The PDK used here is ASAP7 with modified .lib files: the timing, capacitance and power values were changed, while the .lef, .gds and wire RC files are unchanged. All results below are for the modified .lib, and differ from what the original PDK gives.

$ cat config.mk
export PLATFORM = asap7
export DESIGN_NAME = fetch_sequencer
export DESIGN_NICKNAME = d
export VERILOG_FILES = /design/src/rtl/cpu_pkg.sv /design/src/rtl/instruction_decoder.sv /design/src/rtl/fetch_sequencer.sv
export SDC_FILE = /design/constraint.sdc
export NUM_CORES = 1
export LEC_CHECK = 0
export ABC_AREA = 1
export BUFFER_PORTS_ARGS = -buffer_cell BUFx2_ASAP7_75t_R
export CAP_MARGIN = 20
export CORE_ASPECT_RATIO = 0.9
export CORE_MARGIN = 1.2
export CORE_UTILIZATION = 35
export CORNER = TC
export CTS_CLUSTER_SIZE = 20
export DETAILED_ROUTE_END_ITERATION = 12
export PLACE_DENSITY = 0.65
export SYNTH_ARGS = -nofsm -noshare
export SYNTH_HDL_FRONTEND = slang
export SYNTH_HIERARCHICAL = 1
export SYNTH_MINIMUM_KEEP_SIZE = 0
export SYNTH_SLANG_ARGS = --single-unit
export TC_NLDM_LIB_FILES = /design/modified/asap7sc7p5t_AO_RVT_TT_nldm_211120.lib /design/modified/asap7sc7p5t_INVBUF_RVT_TT_nldm_220122.lib /design/modified/asap7sc7p5t_OA_RVT_TT_nldm_211120.lib /design/modified/asap7sc7p5t_SIMPLE_RVT_TT_nldm_211120.lib /design/modified/asap7sc7p5t_SEQ_RVT_TT_nldm_220123.lib
$ cat constraint.sdc
# times in ps, capacitances in fF
create_clock -name Clock -period 391 [get_ports Clock]
set_input_delay 0 -clock Clock [delete_from_list [all_inputs] [get_ports Clock]]
set_output_delay 0 -clock Clock [all_outputs]
set_load 5 [all_outputs]
$ cat src/rtl/cpu_pkg.sv
// cpu_pkg: shared instruction-class, ALU-op and sequencer-state encodings
package cpu_pkg;
  localparam logic [1:0] CLS_LOAD  = 2'b00;
  localparam logic [1:0] CLS_STORE = 2'b01;
  localparam logic [1:0] CLS_MOVE  = 2'b10;
  localparam logic [1:0] CLS_ALU   = 2'b11;
  localparam logic [1:0] ALU_ADD = 2'b00;
  localparam logic [1:0] ALU_SUB = 2'b01;
  localparam logic [1:0] ALU_AND = 2'b10;
  localparam logic [1:0] ALU_NOT = 2'b11;
  typedef enum logic [1:0] {ST_FETCH, ST_DECODE, ST_EXEC, ST_HALT} state_e;
endpackage

$ cat src/rtl/instruction_decoder.sv
// instruction_decoder: splits the IR into datapath fields and strobe qualifiers
module instruction_decoder
  import cpu_pkg::*;
(
  input  logic [7:0] ir_i,
  output logic [1:0] class_o,
  output logic [1:0] dest_o,
  output logic [1:0] src_o,
  output logic [1:0] alu_op_o,
  output logic [3:0] imm_o,
  output logic       reg_wr_o,
  output logic       led_wr_o
);
  assign class_o  = ir_i[7:6];
  assign dest_o   = ir_i[5:4];
  assign src_o    = ir_i[3:2];
  assign alu_op_o = ir_i[1:0];
  assign imm_o    = ir_i[3:0];
  assign led_wr_o = class_o == CLS_STORE;
  assign reg_wr_o = !led_wr_o;
endmodule

$ cat src/rtl/fetch_sequencer.sv
// fetch_sequencer: owns the PC and IR and steps each instruction through FETCH/DECODE/EXECUTE
module fetch_sequencer
  import cpu_pkg::*;
#(
  parameter logic [3:0] PC_RESET      = 4'd1,
  parameter bit         HALT_ON_STORE = 1'b1
) (
  input  logic       Clock,
  input  logic       Reset,
  input  logic       Run,
  input  logic [7:0] Instruction,
  output logic [3:0] ProgramCounter,
  output logic [1:0] Class,
  output logic [1:0] DestSel,
  output logic [1:0] SrcSel,
  output logic [1:0] AluOp,
  output logic [3:0] ImmValue,
  output logic       RegWrite,
  output logic       LedWrite,
  output logic       Halted
);
  state_e     state_q, state_d;
  logic [3:0] pc_q, pc_d;
  logic [7:0] ir_q, ir_d;
  logic       reg_wr, led_wr;

  instruction_decoder u_dec (
    .ir_i    (ir_q),
    .class_o (Class),
    .dest_o  (DestSel),
    .src_o   (SrcSel),
    .alu_op_o(AluOp),
    .imm_o   (ImmValue),
    .reg_wr_o(reg_wr),
    .led_wr_o(led_wr)
  );

  always_ff @(posedge Clock or posedge Reset) begin
    if (Reset) begin
      state_q <= ST_FETCH;
      pc_q    <= PC_RESET;
      ir_q    <= 8'h00;
    end else begin
      state_q <= state_d;
      pc_q    <= pc_d;
      ir_q    <= ir_d;
    end
  end

  always_comb begin
    state_d = state_q;
    pc_d    = pc_q;
    ir_d    = ir_q;
    case (state_q)
      ST_FETCH: begin
        ir_d    = Run ? Instruction : ir_q;
        state_d = Run ? ST_DECODE : ST_FETCH;
      end
      ST_DECODE: state_d = ST_EXEC;
      ST_EXEC: begin
        pc_d    = pc_q + 4'd1;
        state_d = (led_wr && HALT_ON_STORE) ? ST_HALT : ST_FETCH;
      end
      default: state_d = ST_HALT;
    endcase
  end

  // Strobes derive only from registered state and IR, so reset clears them at once
  assign RegWrite       = state_q == ST_EXEC && reg_wr;
  assign LedWrite       = state_q == ST_EXEC && led_wr;
  assign Halted         = state_q == ST_HALT;
  assign ProgramCounter = pc_q;
endmodule

$ cat asap7_excerpts/config.mk
# Some lines of asap7/config.mk
# A value set with ?= is a default, which the design's own settings replace.
export DONT_USE_CELLS          = *x1p*_ASAP7* *xp*_ASAP7*
export DONT_USE_CELLS          += SDF* ICG*
export PLACE_DENSITY ?= 0.60
export MIN_ROUTING_LAYER       ?= M2
export MIN_CLK_ROUTING_LAYER   ?= M4
export MAX_ROUTING_LAYER       ?= M7
$ cat asap7_excerpts/tech.lef
# Some lines of asap7/lef/asap7_tech_1x_201209.lef
LAYER M1
  TYPE ROUTING ;
  DIRECTION VERTICAL ;
  PITCH 0.036 ;
  WIDTH 0.018 ;
END M1
LAYER M2
  TYPE ROUTING ;
  DIRECTION HORIZONTAL ;
  WIDTH 0.018 ;
  PITCH 0.045 0.036 ;
END M2
LAYER M3
  TYPE ROUTING ;
  DIRECTION VERTICAL ;
  PITCH 0.036 ;
  WIDTH 0.018 ;
END M3
LAYER M4
  TYPE ROUTING ;
  DIRECTION HORIZONTAL ;
  PITCH 0.048 ;
  WIDTH 0.024 ;
END M4
LAYER M5
  TYPE ROUTING ;
  DIRECTION VERTICAL ;
  PITCH 0.048 ;
  WIDTH 0.024 ;
END M5
LAYER M6
  TYPE ROUTING ;
  DIRECTION HORIZONTAL ;
  PITCH 0.064 ;
  WIDTH 0.032 ;
END M6
LAYER M7
  TYPE ROUTING ;
  DIRECTION VERTICAL ;
  PITCH 0.064 ;
  WIDTH 0.032 ;
  TYPE ROUTING ;
  DIRECTION VERTICAL ;
END M7
# Some lines of asap7/lef/asap7sc7p5t_28_R_1x_220121a.lef
SITE asap7sc7p5t
  CLASS CORE ;
  SIZE 0.054 BY 0.270 ;
END asap7sc7p5t
$ cat asap7_excerpts/setRC.tcl
# Some lines of asap7/setRC.tcl
# Resistance in kohm and capacitance in fF, per um of wire. Final timing uses extracted values instead.
set_layer_rc -layer M2 -resistance 4.62311E-02 -capacitance 1.84542E-01
set_layer_rc -layer M3 -resistance 3.63251E-02 -capacitance 1.53955E-01
set_layer_rc -layer M4 -resistance 2.03083E-02 -capacitance 1.89434E-01
set_layer_rc -layer M5 -resistance 1.93005E-02 -capacitance 1.71593E-01
set_layer_rc -layer M6 -resistance 1.18619E-02 -capacitance 1.76146E-01
set_layer_rc -layer M7 -resistance 1.25311E-02 -capacitance 1.47030E-01
set_wire_rc -signal -resistance 3.23151E-02 -capacitance 1.73323E-01
set_wire_rc -clock -resistance 5.13971E-02 -capacitance 1.44549E-01
$ cat asap7_excerpts/modified/cells.lib
/* Modified .lib (not the original ASAP7 values) */
/* An excerpt, not the whole library; the values are the modified ones that the flow read. It holds,
   for a selection of cell families, the type with the most instances after synthesis of run 1. It
   also covers part of the worst setup path after layout of run 1. Some of that path's arcs have
   their delay table, with only the index points near the path's slews and loads. The other tables
   are samples, cut to their first index points. Units and nominal conditions, the same in each
   file, are given once. Other cells, attributes and tables are omitted. */
/* /design/modified/asap7sc7p5t_AO_RVT_TT_nldm_211120.lib (modified) */
library (asap7sc7p5t_AO_RVT_TT_nldm_211120) {
  delay_model : table_lookup;
  capacitive_load_unit (1,ff);
  leakage_power_unit : "1pW";
  time_unit : "1ps";
  voltage_unit : "1V";
  nom_voltage : 0.7;
  lu_table_template (delay_template_7x7_x1) {
    variable_1 : input_net_transition;
    variable_2 : total_output_net_capacitance;
  }
  cell (AO21x1_ASAP7_75t_R) {
    area : 0.08748;
    leakage_power () {
      value : 251.159;
    }
    pin (Y) {
      direction : output;
      function : "(A1 * A2) + (B)";
      timing () {
        related_pin : "A1";
        timing_sense : positive_unate;
        timing_type : combinational;
        cell_rise (delay_template_7x7_x1) {
          index_1 ("5, 10, 20");
          index_2 ("0.72, 1.44, 2.88");
          values ( \
            "18.1748, 21.742, 28.2241", \
            "19.3824, 22.9479, 29.4241", \
            "21.6008, 25.17, 31.6593" \
          );
        }
      }
    }
    pin (A1) {
      direction : input;
      capacitance : 0.633868;
      rise_capacitance : 0.633868;
      fall_capacitance : 0.624126;
    }
    pin (A2) {
      direction : input;
      capacitance : 0.649823;
      rise_capacitance : 0.649823;
      fall_capacitance : 0.649355;
    }
    pin (B) {
      direction : input;
      capacitance : 0.65064;
      rise_capacitance : 0.643541;
      fall_capacitance : 0.65064;
    }
  }
}
/* /design/modified/asap7sc7p5t_INVBUF_RVT_TT_nldm_220122.lib (modified) */
library (asap7sc7p5t_INVBUF_RVT_TT_nldm_211120) {
  lu_table_template (delay_template_7x7_x1) {
    variable_1 : input_net_transition;
    variable_2 : total_output_net_capacitance;
  }
  cell (BUFx2_ASAP7_75t_R) {
    area : 0.0729;
    leakage_power () {
      value : 175.99;
    }
    pin (Y) {
      direction : output;
      function : "A";
      timing () {
        related_pin : "A";
        timing_sense : positive_unate;
        timing_type : combinational;
        cell_fall (delay_template_7x7_x1) {
          index_1 ("20, 40, 80");
          index_2 ("1.44, 2.88");
          values ( \
            "29.5545, 33.2557", \
            "37.5364, 41.4428", \
            "48.5467, 52.7554" \
          );
        }
      }
    }
    pin (A) {
      direction : input;
      capacitance : 0.544965;
      rise_capacitance : 0.544965;
      fall_capacitance : 0.544915;
    }
  }
  cell (INVx1_ASAP7_75t_R) {
    area : 0.04374;
    leakage_power () {
      value : 57.2979;
    }
    pin (Y) {
      direction : output;
      function : "!A";
    }
    pin (A) {
      direction : input;
      capacitance : 0.824504;
      rise_capacitance : 0.824504;
      fall_capacitance : 0.824131;
    }
  }
  cell (INVx2_ASAP7_75t_R) {
    area : 0.05832;
    pin (Y) {
      direction : output;
      function : "!A";
      timing () {
        related_pin : "A";
        timing_sense : negative_unate;
        timing_type : combinational;
        cell_rise (delay_template_7x7_x1) {
          index_1 ("40, 80, 160");
          index_2 ("5.76, 11.52, 23.04");
          values ( \
            "37.5451, 53.4603, 83.9421", \
            "51.4354, 72.7232, 104.595", \
            "70.5551, 100.011, 142.706" \
          );
        }
      }
    }
    pin (A) {
      direction : input;
      capacitance : 1.58644;
      rise_capacitance : 1.58644;
      fall_capacitance : 1.58484;
    }
  }
}
/* /design/modified/asap7sc7p5t_OA_RVT_TT_nldm_211120.lib (modified) */
library (asap7sc7p5t_OA_RVT_TT_nldm_211120) {
  lu_table_template (delay_template_7x7_x1) {
    variable_1 : input_net_transition;
    variable_2 : total_output_net_capacitance;
  }
  power_lut_template (power_template_7x7_x1) {
    variable_1 : input_transition_time;
    variable_2 : total_output_net_capacitance;
  }
  cell (OA21x2_ASAP7_75t_R) {
    area : 0.10206;
    leakage_power () {
      value : 284.515;
    }
    pin (Y) {
      direction : output;
      function : "(A1 * B) + (A2 * B)";
      timing () {
        related_pin : "A1";
        timing_sense : positive_unate;
        timing_type : combinational;
        cell_rise (delay_template_7x7_x1) {
          index_1 ("5, 10, 20");
          index_2 ("1.44, 2.88, 5.76");
          values ( \
            "28.1868, 33.115, 41.6688", \
            "30.2191, 35.144, 43.6872", \
            "34.6428, 39.4929, 48.0511" \
          );
        }
      }
      internal_power () {
        related_pin : "B";
        when : "(!A1 * A2)";
        rise_power (power_template_7x7_x1) {
          index_1 ("5, 10, 20");
          index_2 ("1.44, 2.88, 5.76");
          values ( \
            "0.18193, 0.190722, 0.199641", \
            "0.178051, 0.186578, 0.195726", \
            "0.173668, 0.177616, 0.187551" \
          );
        }
      }
    }
    pin (A1) {
      direction : input;
      capacitance : 0.52695;
      rise_capacitance : 0.519788;
      fall_capacitance : 0.52695;
    }
    pin (A2) {
      direction : input;
      capacitance : 0.555646;
      rise_capacitance : 0.554728;
      fall_capacitance : 0.555646;
    }
    pin (B) {
      direction : input;
      capacitance : 0.544021;
      rise_capacitance : 0.544021;
      fall_capacitance : 0.536855;
    }
  }
}
/* /design/modified/asap7sc7p5t_SIMPLE_RVT_TT_nldm_211120.lib (modified) */
library (asap7sc7p5t_SIMPLE_RVT_TT_nldm_211120) {
  lu_table_template (delay_template_7x7_x1) {
    variable_1 : input_net_transition;
    variable_2 : total_output_net_capacitance;
  }
  power_lut_template (power_template_7x7_x1) {
    variable_1 : input_transition_time;
    variable_2 : total_output_net_capacitance;
  }
  cell (AND2x2_ASAP7_75t_R) {
    area : 0.08748;
    leakage_power () {
      value : 357.989;
    }
    pin (Y) {
      direction : output;
      function : "(A * B)";
      timing () {
        related_pin : "A";
        timing_sense : positive_unate;
        timing_type : combinational;
        cell_rise (delay_template_7x7_x1) {
          index_1 ("5, 10, 20");
          index_2 ("1.44, 2.88");
          values ( \
            "35.7113, 42.2964", \
            "37.9374, 44.5026", \
            "42.18, 48.734" \
          );
        }
      }
    }
    pin (A) {
      direction : input;
      capacitance : 0.584824;
      rise_capacitance : 0.584824;
      fall_capacitance : 0.568825;
    }
    pin (B) {
      direction : input;
      capacitance : 0.63685;
      rise_capacitance : 0.63649;
      fall_capacitance : 0.63685;
    }
  }
  cell (NAND2x2_ASAP7_75t_R) {
    area : 0.1458;
    leakage_power () {
      value : 299.252;
    }
    pin (Y) {
      direction : output;
      function : "(!A) + (!B)";
      timing () {
        related_pin : "A";
        timing_sense : negative_unate;
        timing_type : combinational;
        cell_rise (delay_template_7x7_x1) {
          index_1 ("5, 10, 20");
          index_2 ("1.44, 2.88");
          values ( \
            "15.462, 20.0161", \
            "18.0023, 22.4943", \
            "23.4691, 28.035" \
          );
        }
      }
    }
    pin (A) {
      direction : input;
      capacitance : 1.84517;
      rise_capacitance : 1.84517;
      fall_capacitance : 1.77364;
    }
    pin (B) {
      direction : input;
      capacitance : 1.95794;
      rise_capacitance : 1.95661;
      fall_capacitance : 1.95794;
    }
  }
  cell (NOR2x2_ASAP7_75t_R) {
    area : 0.1458;
    leakage_power () {
      value : 192.027;
    }
    pin (Y) {
      direction : output;
      function : "(!A * !B)";
      timing () {
        related_pin : "B";
        timing_sense : negative_unate;
        timing_type : combinational;
        cell_rise (delay_template_7x7_x1) {
          index_1 ("10, 20");
          index_2 ("1.44, 2.88");
          values ( \
            "10.1877, 13.2596", \
            "12.801, 16.4903" \
          );
        }
        cell_fall (delay_template_7x7_x1) {
          index_1 ("80, 160");
          index_2 ("1.44, 2.88");
          values ( \
            "20.9669, 26.9286", \
            "28.0085, 36.1034" \
          );
        }
      }
      internal_power () {
        related_pin : "B";
        rise_power (power_template_7x7_x1) {
          index_1 ("5, 10, 20");
          index_2 ("1.44, 2.88, 5.76");
          values ( \
            "0.519991, 0.526898, 0.535678", \
            "0.507605, 0.519803, 0.531063", \
            "0.493981, 0.503375, 0.509807" \
          );
        }
      }
    }
    pin (A) {
      direction : input;
      capacitance : 1.9501;
      rise_capacitance : 1.88127;
      fall_capacitance : 1.9501;
    }
    pin (B) {
      direction : input;
      capacitance : 2.07134;
      rise_capacitance : 2.07134;
      fall_capacitance : 2.06396;
    }
  }
  cell (OR2x2_ASAP7_75t_R) {
    area : 0.08748;
    leakage_power () {
      value : 304.878;
    }
    pin (Y) {
      direction : output;
      function : "(A) + (B)";
      timing () {
        related_pin : "A";
        timing_sense : positive_unate;
        timing_type : combinational;
        cell_rise (delay_template_7x7_x1) {
          index_1 ("40, 80");
          index_2 ("11.52, 23.04");
          values ( \
            "61.223, 88.7309", \
            "71.325, 98.8802" \
          );
        }
      }
    }
    pin (A) {
      direction : input;
      capacitance : 0.526986;
      rise_capacitance : 0.515276;
      fall_capacitance : 0.526986;
    }
    pin (B) {
      direction : input;
      capacitance : 0.541595;
      rise_capacitance : 0.541595;
      fall_capacitance : 0.540341;
    }
  }
  cell (TIEHIx1_ASAP7_75t_R) {
    area : 0.04374;
    leakage_power () {
      value : 0.973285;
    }
    pin (H) {
      direction : output;
      function : "1";
    }
  }
  cell (XOR2x2_ASAP7_75t_R) {
    area : 0.16038;
    leakage_power () {
      value : 279.975;
    }
    pin (Y) {
      direction : output;
      function : "(A * !B) + (!A * B)";
      timing () {
        related_pin : "A";
        timing_sense : positive_unate;
        timing_type : combinational;
        when : "!B";
        cell_rise (delay_template_7x7_x1) {
          index_1 ("5, 10, 20");
          index_2 ("1.44, 2.88");
          values ( \
            "27.3248, 31.959", \
            "28.7558, 33.3868", \
            "31.409, 36.0184" \
          );
        }
      }
    }
    pin (A) {
      direction : input;
      capacitance : 1.02213;
      rise_capacitance : 0.931453;
      fall_capacitance : 1.02213;
    }
    pin (B) {
      direction : input;
      capacitance : 1.07895;
      rise_capacitance : 1.07895;
      fall_capacitance : 1.07041;
    }
  }
}
/* /design/modified/asap7sc7p5t_SEQ_RVT_TT_nldm_220123.lib (modified) */
library (asap7sc7p5t_SEQ_RVT_TT_nldm_220123) {
  lu_table_template (delay_template_7x7) {
    variable_1 : input_net_transition;
    variable_2 : total_output_net_capacitance;
  }
  power_lut_template (passive_power_template_7x1) {
    variable_1 : input_transition_time;
  }
  cell (DFFASRHQNx1_ASAP7_75t_R) {
    area : 0.37908;
    leakage_power () {
      value : 453.031;
    }
    pin (QN) {
      direction : output;
      function : "IQN";
      timing () {
        related_pin : "CLK";
        timing_sense : non_unate;
        timing_type : rising_edge;
        cell_fall (delay_template_7x7) {
          index_1 ("20, 40");
          index_2 ("1.44, 2.88, 5.76, 11.52");
          values ( \
            "97.354, 111.352, 132.036, 165.333", \
            "106.078, 120.08, 140.77, 174.091" \
          );
        }
      }
    }
    pin (CLK) {
      direction : input;
      capacitance : 0.606398;
      rise_capacitance : 0.606398;
      fall_capacitance : 0.604036;
      internal_power () {
        when : "(!D * !RESETN * !SETN * !QN)";
        rise_power (passive_power_template_7x1) {
          index_1 ("5, 10");
          values ( \
            "0.178899, 0.176952" \
          );
        }
      }
    }
    pin (D) {
      direction : input;
      capacitance : 0.735799;
      rise_capacitance : 0.735799;
      fall_capacitance : 0.731969;
    }
    pin (RESETN) {
      direction : input;
      capacitance : 0.969125;
      rise_capacitance : 0.969125;
      fall_capacitance : 0.965894;
    }
    pin (SETN) {
      direction : input;
      capacitance : 1.41408;
      rise_capacitance : 1.41118;
      fall_capacitance : 1.41408;
    }
    ff (IQN,IQNN) {
      clear : "!SETN";
      clocked_on : "CLK";
      next_state : "!D";
      preset : "!RESETN";
    }
  }
}
# results with the modified .lib
**Word-level counts from Yosys, hierarchy flattened**

Cells that the tools add are included.

- Add/sub/neg operators: 1
- Equal/unequal tests: 4
- Reduce and logical (&&, ||, !) cells: 5
- Mux-type cells: 3

Operators with widths:

| kind | number |
|---|---|
| $pmux W2 S3 | 1 |
| $add A4 B1 Y4 const B | 1 |
| $eq A2 B1 Y1 const B | 2 |
| $eq A2 B2 Y1 const B | 2 |
| $logic_and A1 B1 Y1 | 2 |
| $logic_not A2 Y1 | 1 |
| $mux W2 | 1 |
| $reduce_and A2 Y1 | 1 |
| $logic_not A1 Y1 | 1 |
| $mux W1 | 1 |

- Output and inout port bits: 19
- Bits in registers: 14
- Input bits: 11

**Longest topological paths before layout**

Gate-level depths: netlist of run 1.

- Depth after elaboration: 3
- Mapped depth: 6
- Gate-level depth less buffers: 6

**Cells and area by module**

Netlist of run 1, hierarchy kept.

Modules (own cells, without submodules):

| module | seq. area each (µm²) | cells an instance | area each (µm²) | instances |
|---|---|---|---|---|
| fetch_sequencer | 5.307 | 78 | 11.912 | 1 |
| instruction_decoder | 0.000 | 16 | 1.225 | 1 |

**Least setup slack after synthesis of run 1**

Ideal clock, no wire load.

- Path kind: register to register
- Start: reg state_q[0]
- End: reg ir_q[0]
- Setup slack: 75.0 ps
- Cell stages (with the launch flop): 6
- Period minus slack after synthesis: 316.0 ps
- Path buffers: 1
- Library setup time: 30.1 ps
- Data arrival time: 286.0 ps
- Required time: 360.9 ps
- Cells stage by stage: DFFASRHQNx1 NAND2x2 OR2x2 BUFx12f NOR2x2 NOR2x2

- Word-level cells in the longest chain between the ends: 2

Ends and longest elaborated chain:

| element | line | RTL |
|---|---|---|
| from (decl) | fetch_sequencer.sv:22 | `state_e state_q, state_d;` |
| from (signal assigned) | fetch_sequencer.sv:44 | `state_q <= state_d;` |
| $logic_not A2 Y1 | fetch_sequencer.sv:54 | `case (state_q)` |
| $reduce_and A2 Y1 (no line) | - |  |
| to (signal assigned) | fetch_sequencer.sv:46 | `ir_q <= ir_d;` |
| to (decl) | fetch_sequencer.sv:24 | `logic [7:0] ir_q, ir_d;` |

Every way passes these cells.
A chain may end at the register's enable or synchronous reset.

**Worst setup path after layout of run 1**

- Start: reg state_q[1]
- End: reg ir_q[7]

The elaborated chain is that of the path after synthesis.

**Use of the excerpt's cells after synthesis of run 1**

Instances and area:

| cell type | number | area of all instances (µm²) |
|---|---|---|
| NOR2x2 | 17 | 2.479 |
| INVx1 | 16 | 0.700 |
| DFFASRHQNx1 | 14 | 5.307 |
| BUFx2 | 12 | 0.875 |
| OA21x2 | 9 | 0.919 |
| NAND2x2 | 4 | 0.583 |
| INVx2 | 3 | 0.175 |
| XOR2x2 | 2 | 0.321 |
| AO21x1 | 2 | 0.175 |
| AND2x2 | 1 | 0.087 |
| OR2x2 | 1 | 0.087 |
| TIEHIx1 | 1 | 0.044 |
| types not in the excerpt (6) | 12 | 1.385 |
| total | 94 | 13.137 |

**Cell delays on the worst setup path of the routed design of run 1**

Extracted parasitics: loads include the wires, and delays are computed at the effective capacitance, not at the whole load.

- Path kind: register to register
- Clock arrival at the launching flip-flop: 57.1 ps

Arc by arc:

| cell type | timing arc | edges | input wire delay (ps) | input transition (ps) | load (fF) | arc delay (ps) | arrival at the output (ps) |
|---|---|---|---|---|---|---|---|
| DFFASRHQNx1 | CLK->QN | rise->fall | 0.0 | 39.4 | 4.52 | 131.4 | 188.5 |
| INVx2 | A->Y | fall->rise | 0.3 | 78.6 | 8.90 | 61.8 | 250.6 |
| OR2x2 | A->Y | rise->rise | 1.2 | 79.6 | 19.64 | 88.8 | 340.6 |
| NOR2x2 | B->Y | rise->fall | 4.9 | 116.0 | 0.65 | 20.4 | 365.8 |
| BUFx2 | A->Y | fall->fall | 0.1 | 22.7 | 2.18 | 32.5 | 398.3 |
| NOR2x2 | B->Y | fall->rise | 0.2 | 15.5 | 0.78 | 10.0 | 408.6 |

- Data arrival time: 408.6 ps
- Required time: 427.9 ps
- Setup slack: 19.2 ps

# results with the modified .lib
==> summary.md, run 1 <==
| Metric | Value |
|---|---|
| Comb power frac | `67.9%` |
| Final min period | `372 ps` |
| CTS H-tree depth | `1` |
| Count of boundary I/O pins | `30` |
| Filler cells | `191` |
| Data arrival time at the worst-slack endpoint | `approximately 410 ps` |
| Std cell rows | `20` |
| Die Y | `approximately 8.2 um` |
| Fraction of layout cells with a size suffix above 1 | `63.4%` |
| Biggest area contributors in the synthesized netlist | `DFFASRHQNx1 40%, NOR2x2 19%, OA21x2 7.0%` |
| Prevailing post-synth register cell | `DFFASRHQNx1` |
| Average footprint of a synthesized cell | `between 0.1 and 0.15 um2` |
| Leakage power | `17.1 nW` |
| Buffer count from post-CTS setup fixing | `0` |
| Share of power burned in the clock network | `9.9%` |
| Area Growth Syn to Fin | `37.4%` |
| M4 WL post-DR | `11 um` |
| Total routing usage reported by global routing | `under 10%` |
| Clock root buffer master | `BUFx2` |
| IR drop worst, VDD | `roughly 3400 uV` |
| Fraction of power consumed by sequential logic | `22.2%` |
| Weighted congestion reported at the end of routability-driven placement | `~0.48` |
| Maximum operating frequency | `2690 MHz` |
| WP data required | `428 ps` |
| Net Sw Frac | `54.5%` |
| Maximum clock skew at final layout | `between 4 and 5 ps` |
| DRC violation total after the first TritonRoute iteration | `3` |
| Hold Fails Final Rpt | `0` |
| Sequential-to-total area share from yosys stat | `40.4%` |
| Core area | `34.4 um2` |
| Die boundary width | `8.86 um` |
| Internal power component | `0.139 mW` |
| Worst slew pin tran | `206 ps` |
| Type of element capturing the critical path | `flop` |
| Effective utilization at floorplan | `38.2%` |
| Final routed wire length divided by cell count | `1.10 um` |
| Share of flip-flops with an asynchronous set or reset after synthesis | `100%` |
| Global-route wire length before repair | `373 um` |
| Post-CTS Resized | `0` |
| Final #Nets | `165` |
| Post-route cell area | `18.1 um2` |
| Worst min path class | `in2reg` |
| Worst R2R Setup Slack | `19 ps` |
| Post-synth design cell area | `13.1 um2` |
| RSZ-0062 raised after global routing | `no` |
| Delay of the slowest cell on the worst path | `131 ps` |
| Number of clock sinks | `14` |
| Total negative setup slack | `0 ps` |
| Total grt overflow | `0` |
| Routed length on M3 | `102 um` |
| Most used cell along the critical path | `NOR2x2` |
| Cell taking the most area after synthesis | `DFFASRHQNx1` |
| Synthesis warning total | `33` |
| CTS tree | `done` |
| Via Count | `886` |
| Via count normalized by instance count | `4.59` |
| Count of mapped cells out of synthesis | `94` |
| Detailed-route DRC error count | `0` |
| Final cell count without fillers | `just under 200` |
| Maximum net fanout on the critical path | `11` |
| Final routed wirelength across all metal layers | `between 200 and 250 um` |
| Pin count of the biggest net entering global routing | `15` |
| Type of the worst setup path | `reg2reg` |
| Share of the clock period used by the worst path | `about 95%` |
| Final Max Slew Viols | `0` |
| Total power draw | `0.306 mW` |
| HPWL reported at the end of detailed placement | `roughly 170 um` |
| Total net switching power | `between 0.15 and 0.2 mW` |
| Placed cell area | `15.8 um2` |
| First-pass iteration count of the detailed router | `2` |
| ANT nets after route | `0` |
| Startpoint types | `flop` |
| Worst skew pair latency | `57 ps` |
| Unique cell type count in the Yosys netlist | `18` |
| Number of input and output port buffers inserted | `29` |
| M2 wire length | `75 um` |
| Highest-delay cell along the critical path | `DFFASRHQNx1` |
| Maximum Capacitance Violations | `0` |
| Status | `completed` |
| Number of global-route vias before repair | `just over 900` |
| Most instantiated library cell after synthesis | `NOR2x2` |
| Relative slew slack | `35.7%` |
| Area share of the largest cell type after synthesis | `about two fifths` |
| Number of synthesized register bits | `14` |
| Power density over cell area | `16900 mW/mm2` |
| Number of diodes | `0` |
| Clock transition at the registers of the reported paths | `39 ps` |
| Inst Count DP | `163` |
| Final-report setup violation count | `0` |
| List of cells traversed by the critical path | `INVx2 > OR2x2 > NOR2x2 > BUFx2 > NOR2x2` |
| Number of clock buffers inserted by TritonCTS | `3` |
| Commonest cells in the synthesized netlist | `17 x NOR2x2, 16 x INVx1, 14 x DFFASRHQNx1` |
| DIE AREA | `72.7 um2` |
| Buffers from clock root to sink, at most | `2` |
-- final timing paths --
path                              startpoint                 to  cells after the start
max in group asynchronous              Reset  ProgramCounter[0]                      4
setup reg to reg                  state_q[1]            ir_q[7]                      5
hold / removal                           Run            ir_q[2]                      4
setup / recovery                  state_q[1]            ir_q[7]                      5
hold reg to reg            ProgramCounter[2]  ProgramCounter[3]                      2
min in group asynchronous              Reset  ProgramCounter[3]                      4
-- per-stage QoR --
stage	utilization, %	setup WS [ps]	hold slack, ps
final	52.5	19.2	7.51
after global routing	52.5	5.42	8.66
after CTS	52.5	18.2	9.08
after detailed placement	45.9	44.4	26.1
after global placement	45.9	53.1	25.7
after floorplan	-	75.0	0.703
-- critical path: cells and delay by family (launching register included) --
kind / cells / cell delay (ps)
and+or+nand+nor: 3 / 119
buffers and inverters: 2 / 94
DFF: 1 / 131
-- final cells by class --
class	instances	area (um2)	area share, %
multi-input cells	46	5.63	31.2
flip-flops and latches	14	5.31	29.4
repair buffers	56	4.10	22.7
well taps	40	1.17	6.46
inverters	19	0.875	4.85
tie cells	14	0.612	3.39
clock buffers	4	0.365	2.02
-- placed cells by master (no fill, tap or decap) --
master / instances
OA21x2: 9
NOR3x1: 1
AOI21x1: 1
INVx1: 16
DFFASRHQNx1: 14
OR2x2: 1
NOR2x1: 7
NAND2x1: 1
INVx2: 3
BUFx6f: 1
BUFx2: 58
NOR2x2: 17
BUFx3: 1
AO21x1: 2
NAND2x2: 4
TIEHIx1: 14
AND2x2: 1
XOR2x2: 2
-- sequential cells by signal (all words and copies together), names as in the netlist --
register / cells
state_q: 2
ir_q: 8
ProgramCounter: 4
-- power by group through the flow --
stage                     Clock, mW  Sequential [mW]  Combinational [mW]
after global routing         0.0319           0.0696               0.218
final                        0.0302           0.0678               0.208
after floorplan                   0           0.0695               0.185
after detailed placement          0           0.0693               0.203
after global placement            0           0.0688               0.201
after CTS                    0.0303           0.0682               0.210
-- cells by family (layout without fill, tap and decap cells) --
logic type,count (synthesis),after routing,synth area share [%]
flops,14,14,40.4
simple gates,32,32,31.2
buf+inv,33,79,16.4
compound gates,12,12,9.21
other cells,1,14,0.333
xor+xnor,2,2,2.44
-- routing by layer --
metal	GRT usage, %	part of all wire (%)	up-vias
M1	-	-	364
M2	8.14	35	456
M3	7.78	48	41
M4	0.962	5.2	25
M5	3.23	11	0
M6	0	0	0
M7	0	0	-
-- what timing repair did --
action | 4_1_cts | 5_1_grt
endpoints found under the hold margin | 21 | 0
hold buffers | 26 | 0
endpoints found under the setup margin | 0 | 0
(Power assumes the default switching activity.)
==> run 2, diff against run 1 <==
Settings changed: SYNTH_HIERARCHICAL 1 to not set, SYNTH_MINIMUM_KEEP_SIZE 0 to not set.
Clock period 391 ps to 420 ps, I/O delays scaled along.
# results with the modified .lib
==> summary.md, run 2 <==
| Metric | Value |
|---|---|
| Status | `completed` |
| Synthesis warning total | `1` |
| Maximum Capacitance Violations | `0` |
| Number of synthesized register bits | `14` |
| Hold Fails Final Rpt | `0` |
| Biggest area contributors in the synthesized netlist | `DFFASRHQNx1 43%, NOR2x2 23%, OA21x2 7.5%` |
| Number of clock sinks | `14` |
| Delay of the slowest cell on the worst path | `140 ps` |
| Internal power component | `between 0.1 and 0.15 mW` |
| Worst skew pair latency | `between 50 and 60 ps` |
| M2 wire length | `70 um` |
| Commonest cells in the synthesized netlist | `19 x NOR2x2, 15 x INVx1, 14 x DFFASRHQNx1` |
| Comb power frac | `67.5%` |
| Share of the clock period used by the worst path | `86.3%` |
| First-pass iteration count of the detailed router | `2` |
| DIE AREA | `69.3 um2` |
| Count of boundary I/O pins | `30` |
| Final min period | `363 ps` |
| Via count normalized by instance count | `4.53` |
| Global-route wire length before repair | `~380 um` |
| Final #Nets | `between 150 and 200` |
| Number of clock buffers inserted by TritonCTS | `3` |
| Type of element capturing the critical path | `flop` |
| Flip-flop count of the largest register after layout | `8` |
| CTS tree | `done` |
| Inst Count DP | `158` |
| Maximum operating frequency | `2760 MHz` |
| Buffers from clock root to sink, at most | `2` |
| Buffer count from post-CTS setup fixing | `0` |
| CTS H-tree depth | `1` |
| Total routing usage reported by global routing | `4.22%` |
| Most used cell along the critical path | `NOR2x2` |
| Final-report setup violation count | `0` |
| Maximum clock skew at final layout | `3.99 ps` |
| Worst slack on hold paths | `12.0 ps` |
| Area Growth Syn to Fin | `44.2%` |
| Leakage power | `16.8 nW` |
| Total grt overflow | `0` |
| Commonest cells after routing, fill and taps aside | `59 x BUFx2, 19 x NOR2x2, 15 x INVx1, 14 x DFFASRHQNx1, 14 x TIEHIx1` |
| Count of mapped cells out of synthesis | `81` |
| Final cell count without fillers | `approximately 190` |
| Clock root buffer master | `BUFx2` |
| Final routed wire length divided by cell count | `1.12 um` |
| Std cell rows | `20` |
| Maximum net fanout on the critical path | `11` |
| Total negative setup slack | `0 ps` |
| Most instantiated library cell after synthesis | `NOR2x2` |
| Number of input and output port buffers inserted | `29` |
| Prevailing post-synth register cell | `DFFASRHQNx1` |
| Post-synth design cell area | `around 12 um2` |
| Area share of the largest cell type after synthesis | `a little over two fifths` |
| Worst min path class | `in2reg` |
| Clock transition at the registers of the reported paths | `35 ps` |
| Sequential-to-total area share from yosys stat | `43.2%` |
| Die boundary width | `just under 9 um` |
| Pin count of the biggest net entering global routing | `15` |
| Detailed-route DRC error count | `0` |
| Total power draw | `0.270 mW` |
| Fraction of power consumed by sequential logic | `roughly 25%` |
| Most common library cell in the layout ignoring fill and taps | `BUFx2` |
| Average footprint of a synthesized cell | `0.152 um2` |
| WP data required | `~450 ps` |
| Highest-delay cell along the critical path | `DFFASRHQNx1` |
| Core area | `33.2 um2` |
| Final Max Slew Viols | `0` |
| ANT nets after route | `0` |
| Routed length on M3 | `112 um` |
| IR drop worst, VDD | `between 2000 and 3000 uV` |
| Effective utilization at floorplan | `36.9%` |
| List of cells traversed by the critical path | `INVx3 > OR2x2 > NOR2x2 > BUFx2 > NOR2x2` |
| Startpoint types | `flop` |
| Via Count | `851` |
| HPWL reported at the end of detailed placement | `173 um` |
| Reg with most FFs | `ir_q` |
| Cell taking the most area after synthesis | `DFFASRHQNx1` |
| Number of diodes | `0` |
| Total net switching power | `0.149 mW` |
| RSZ-0062 raised after global routing | `no` |
| Number of global-route vias before repair | `947` |
| Net Sw Frac | `55.3%` |
| Unique cell type count in the Yosys netlist | `19` |
| Weighted congestion reported at the end of routability-driven placement | `0.472` |
| Power density over cell area | `15300 mW/mm2` |
| Final routed wirelength across all metal layers | `~210 um` |
| R2R depth | `5` |
| Worst slew pin tran | `205 ps` |
| Type of the worst setup path | `reg2reg` |
| Data arrival time at the worst-slack endpoint | `396 ps` |
| Share of flip-flops with an asynchronous set or reset after synthesis | `100%` |
| Die Y | `8.02 um` |
| Worst hold path stage count | `5` |
| Share of power burned in the clock network | `7.7%` |
| DRC violation total after the first TritonRoute iteration | `3` |
| Relative slew slack | `35.9%` |
| Fraction of layout cells with a size suffix above 1 | `63.5%` |
| M4 WL post-DR | `7 um` |
[run 2: final timing paths]
path	from	slack, ps	endpoint
max reg2reg	state_q[1]	57	ir_q[7]
min in group asynchronous	Reset	15	ProgramCounter[2]
max in group asynchronous	Reset	288	ProgramCounter[0]
min reg2reg	ProgramCounter[2]	106	ProgramCounter[3]
max	state_q[1]	57	ir_q[7]
min	Run	12	state_q[0]
[run 2: logic make-up (layout without fill, tap and decap cells)]
| logic type | count (synthesis) | in the layout | share of synthesized area [%] |
|---|---|---|---|
| compound gates | 12 | 12 | 10.1 |
| xor+xnor | 2 | 2 | 2.73 |
| buf+inv | 22 | 76 | 11.6 |
| flops | 14 | 14 | 43.2 |
| other cells | 1 | 14 | 0.356 |
| simple gates | 30 | 30 | 31.9 |
[run 2: area by class of cell]
type | instances | area [um2]
Timing Repair Buffer | 57 | 4.17
Clock buffer | 3 | 0.219
Tie cell | 14 | 0.612
Tap cell | 40 | 1.17
Fill cell | 176 | 15.5
Inverter | 16 | 0.729
Multi-Input combinational cell | 44 | 5.50
Sequential cell | 14 | 5.31
[run 2: metal layers]
metal  vias to the layer above  track usage (%)  part of all wire, %
M1                         351                -                    -
M2                         444             7.48                   33
M3                          34             9.39                   53
M4                          22            0.695                  3.3
M5                           0             2.97                   10
M6                           0                0                    0
M7                           -                0                    0
[run 2: repair_timing]
item / CTS / global route
endpoints found under the setup margin: 0 / 0
hold buffers: 27 / 0
hold endpoints to repair: 22 / 0
gates resized for setup: 0 / 0
[run 2: worst max-delay path, delay by kind of cell, from the launching register on]
family	cells	cell delay (ps)
buffers and inverters	2	85
DFF	1	140
and+or+nand+nor	3	111
[run 2: stage by stage]
stage | cell area [um2] | worst slack [ps] | util [%]
global placement | 15.5 | 89.3 | 46.7
CTS | 17.7 | 55.5 | 53.2
global route | 17.7 | 42.3 | 53.2
floorplan | 12.8 | 105 | -
detailed placement | 15.5 | 81.9 | 46.7
finish | 17.7 | 57.4 | 53.2
[run 2: power by group through the flow]
| stage | combinational, mW | sequential, mW | clock, mW |
|---|---|---|---|
| final | 0.182 | 0.0668 | 0.0209 |
| after global routing | 0.191 | 0.0688 | 0.0223 |
| after CTS | 0.184 | 0.0672 | 0.0213 |
| after detailed placement | 0.179 | 0.0683 | 0 |
| after global placement | 0.177 | 0.0676 | 0 |
| after floorplan | 0.153 | 0.0659 | 0 |
==> run 3, diff against run 2 <==
Settings changed: PLACE_DENSITY 0.65 to 0.67, SLEW_MARGIN set to 20.
Clock period 420 ps to 300 ps, I/O delays scaled along.
# results with the modified .lib
==> summary.md, run 3 (synthesized netlist as in run 2, its figures left out) <==
| Metric | Value |
|---|---|
| Status | `finished with violations` |
| Violated checks | `negative setup slack` |
| Worst slew pin tran | `210 ps` |
| First element of the critical path | `state_q[1]` |
| Type of the worst setup path | `reg2out` |
| Clock transition at the registers of the reported paths | `36 ps` |
| Worst skew pair latency | `56 ps` |
| Final-report setup violation count | `1` |
| Worst slack on hold paths | `~15 ps` |
| RSZ-0062 raised after global routing | `yes` |
| Maximum operating frequency | `3270 MHz` |
| Count of boundary I/O pins | `30` |
| Std cell rows | `20` |
| Final #Nets | `175` |
| Buffers from clock root to sink, at most | `2` |
| Final routed wirelength across all metal layers | `roughly 250 um` |
| Weighted congestion reported at the end of routability-driven placement | `0.492` |
| Flip-flop count of the largest register after layout | `8` |
| Maximum clock skew at final layout | `4.43 ps` |
| Maximum net fanout on the critical path | `2` |
| Total grt overflow | `0` |
| Number of clock buffers inserted by TritonCTS | `3` |
| Via count normalized by instance count | `4.87` |
| ANT nets after route | `0` |
| Total power draw | `0.429 mW` |
| Fraction of layout cells with a size suffix above 1 | `67.3%` |
| Clock root buffer master | `BUFx2` |
| Type of element capturing the critical path | `output port` |
| Most common library cell in the layout ignoring fill and taps | `BUFx2` |
| Die boundary width | `approximately 8.6 um` |
| Number of input and output port buffers inserted | `29` |
| Core area | `33.2 um2` |
| Final min period | `306 ps` |
| Hold Fails Final Rpt | `0` |
| Effective utilization at floorplan | `36.9%` |
| IR drop worst, VDD | `4390 uV` |
| Via Count | `a little under 1000` |
| Number of global-route vias before repair | `959` |
| Post-place setup slack | `4.83 ps` |
| Worst R2R Setup Slack | `8 ps` |
| Final routed wire length divided by cell count | `1.21 um` |
| CTS H-tree depth | `1` |
| Setup ws final | `-5.77 ps` |
| Placed cell area | `15.8 um2` |
| Worst min path class | `in2async` |
| HPWL reported at the end of detailed placement | `176 um` |
| Share of the clock period used by the worst path | `102%` |
| CTS tree | `done` |
| Origin of the critical flop-to-flop path | `state_q[0]` |
| Post-route cell area | `about 19 um2` |
| Reg with most FFs | `ir_q` |
| Final Max Slew Viols | `0` |
| Power density over cell area | `22200 mW/mm2` |
| Total routing usage reported by global routing | `4.60%` |
| Startpoint types | `flop` |
| R2R depth | `6` |
| DRC violation total after the first TritonRoute iteration | `0` |
| Data arrival time at the worst-slack endpoint | `306 ps` |
| Die Y | `8.02 um` |
| Number of clock sinks | `14` |
| Filler cells | `167` |
| Worst reg2reg path endpoint | `ProgramCounter[2]` |
| Setup crit end | `LedWrite` |
| Commonest cells after routing, fill and taps aside | `56 x BUFx2, 19 x NOR2x2, 15 x INVx1` |
| Leakage power | `a little under 20 nW` |
| Area Growth Syn to Fin | `57.1%` |
| First-pass iteration count of the detailed router | `1` |
| Relative slew slack | `34.2%` |
| Detailed-route DRC error count | `0` |
| Maximum Capacitance Violations | `0` |
| Pin count of the biggest net entering global routing | `15` |
| DIE AREA | `69.3 um2` |
| Number of diodes | `0` |
| Global-route wire length before repair | `415 um` |
| WP data required | `300 ps` |
[run 3: changes by cell type in the layout (fill, tap and decap cells not counted)]
cell / previous run / this run
BUFx3: 1 / 14
BUFx6f: 0 / 4
NAND2x1: 1 / 0
OR2x4: 0 / 1
BUFx2: 59 / 56
NAND2x2: 2 / 3
OR2x2: 1 / 0
[run 3: where the power goes]
part           total (mW)  internal [mW]  switching (mW)
registers          0.0881         0.0658          0.0223
logic               0.311          0.131           0.180
clock network      0.0298        0.00924          0.0205
total               0.429          0.206           0.223
[run 3: cell type report]
cell class	count	area, um2	share of cell area (%)
inverters	16	0.729	3.78
clock buffers	3	0.219	1.13
tie cells	14	0.612	3.17
well taps	40	1.17	6.05
multi-input cells	44	5.58	28.9
repair buffers	71	5.67	29.4
flip-flops and latches	14	5.31	27.5
[run 3: worst min-delay path by stage]
stage | startpoint | to | slack [ps] | cells past startpoint
4_1_cts | Reset | ProgramCounter[3] | 14 | 4
3_5_place_dp | Instruction[0] | ir_q[0] | 26 | 3
2_1_floorplan | Instruction[0] | ir_q[0] | 0.7 | 2
5_1_grt | Instruction[2] | ir_q[2] | 16 | 6
6_report | Reset | ProgramCounter[3] | 15 | 4
3_3_place_gp | Instruction[1] | ir_q[1] | 26 | 3
[run 3: per-layer routing]
layer  global-route usage [%]  routed length, um
M2                       8.78                 93
M3                       9.39                117
M4                       2.67                 22
M5                       1.63                 11
M6                          0                  0
M7                          0                  0
[run 3: repair_timing]
item / in CTS / in global routing
endpoints found under the setup margin: 2 / 13
pin swaps: 1 / 3
hold endpoints to repair: 22 / 0
resized for setup: 6 / 5
hold buffers: 27 / 0
setup buffers: 5 / 6
cloned: 0 / 0
[run 3: critical path: stages (launching register included)]
cell and delay [ps]:
DFFASRHQNx1 120, BUFx3 42, NOR2x1 16, AND2x2 45, BUFx6f 27
[run 3: through the flow]
step	std cells	utilization, %	setup TNS [ps]
floorplan	94	-	-92.9
global placement	161	47.5	0
detailed placement	161	47.5	0
CTS	196	56.0	-19.8
global route	202	58.0	-44.9
finish	202	58.0	-5.77
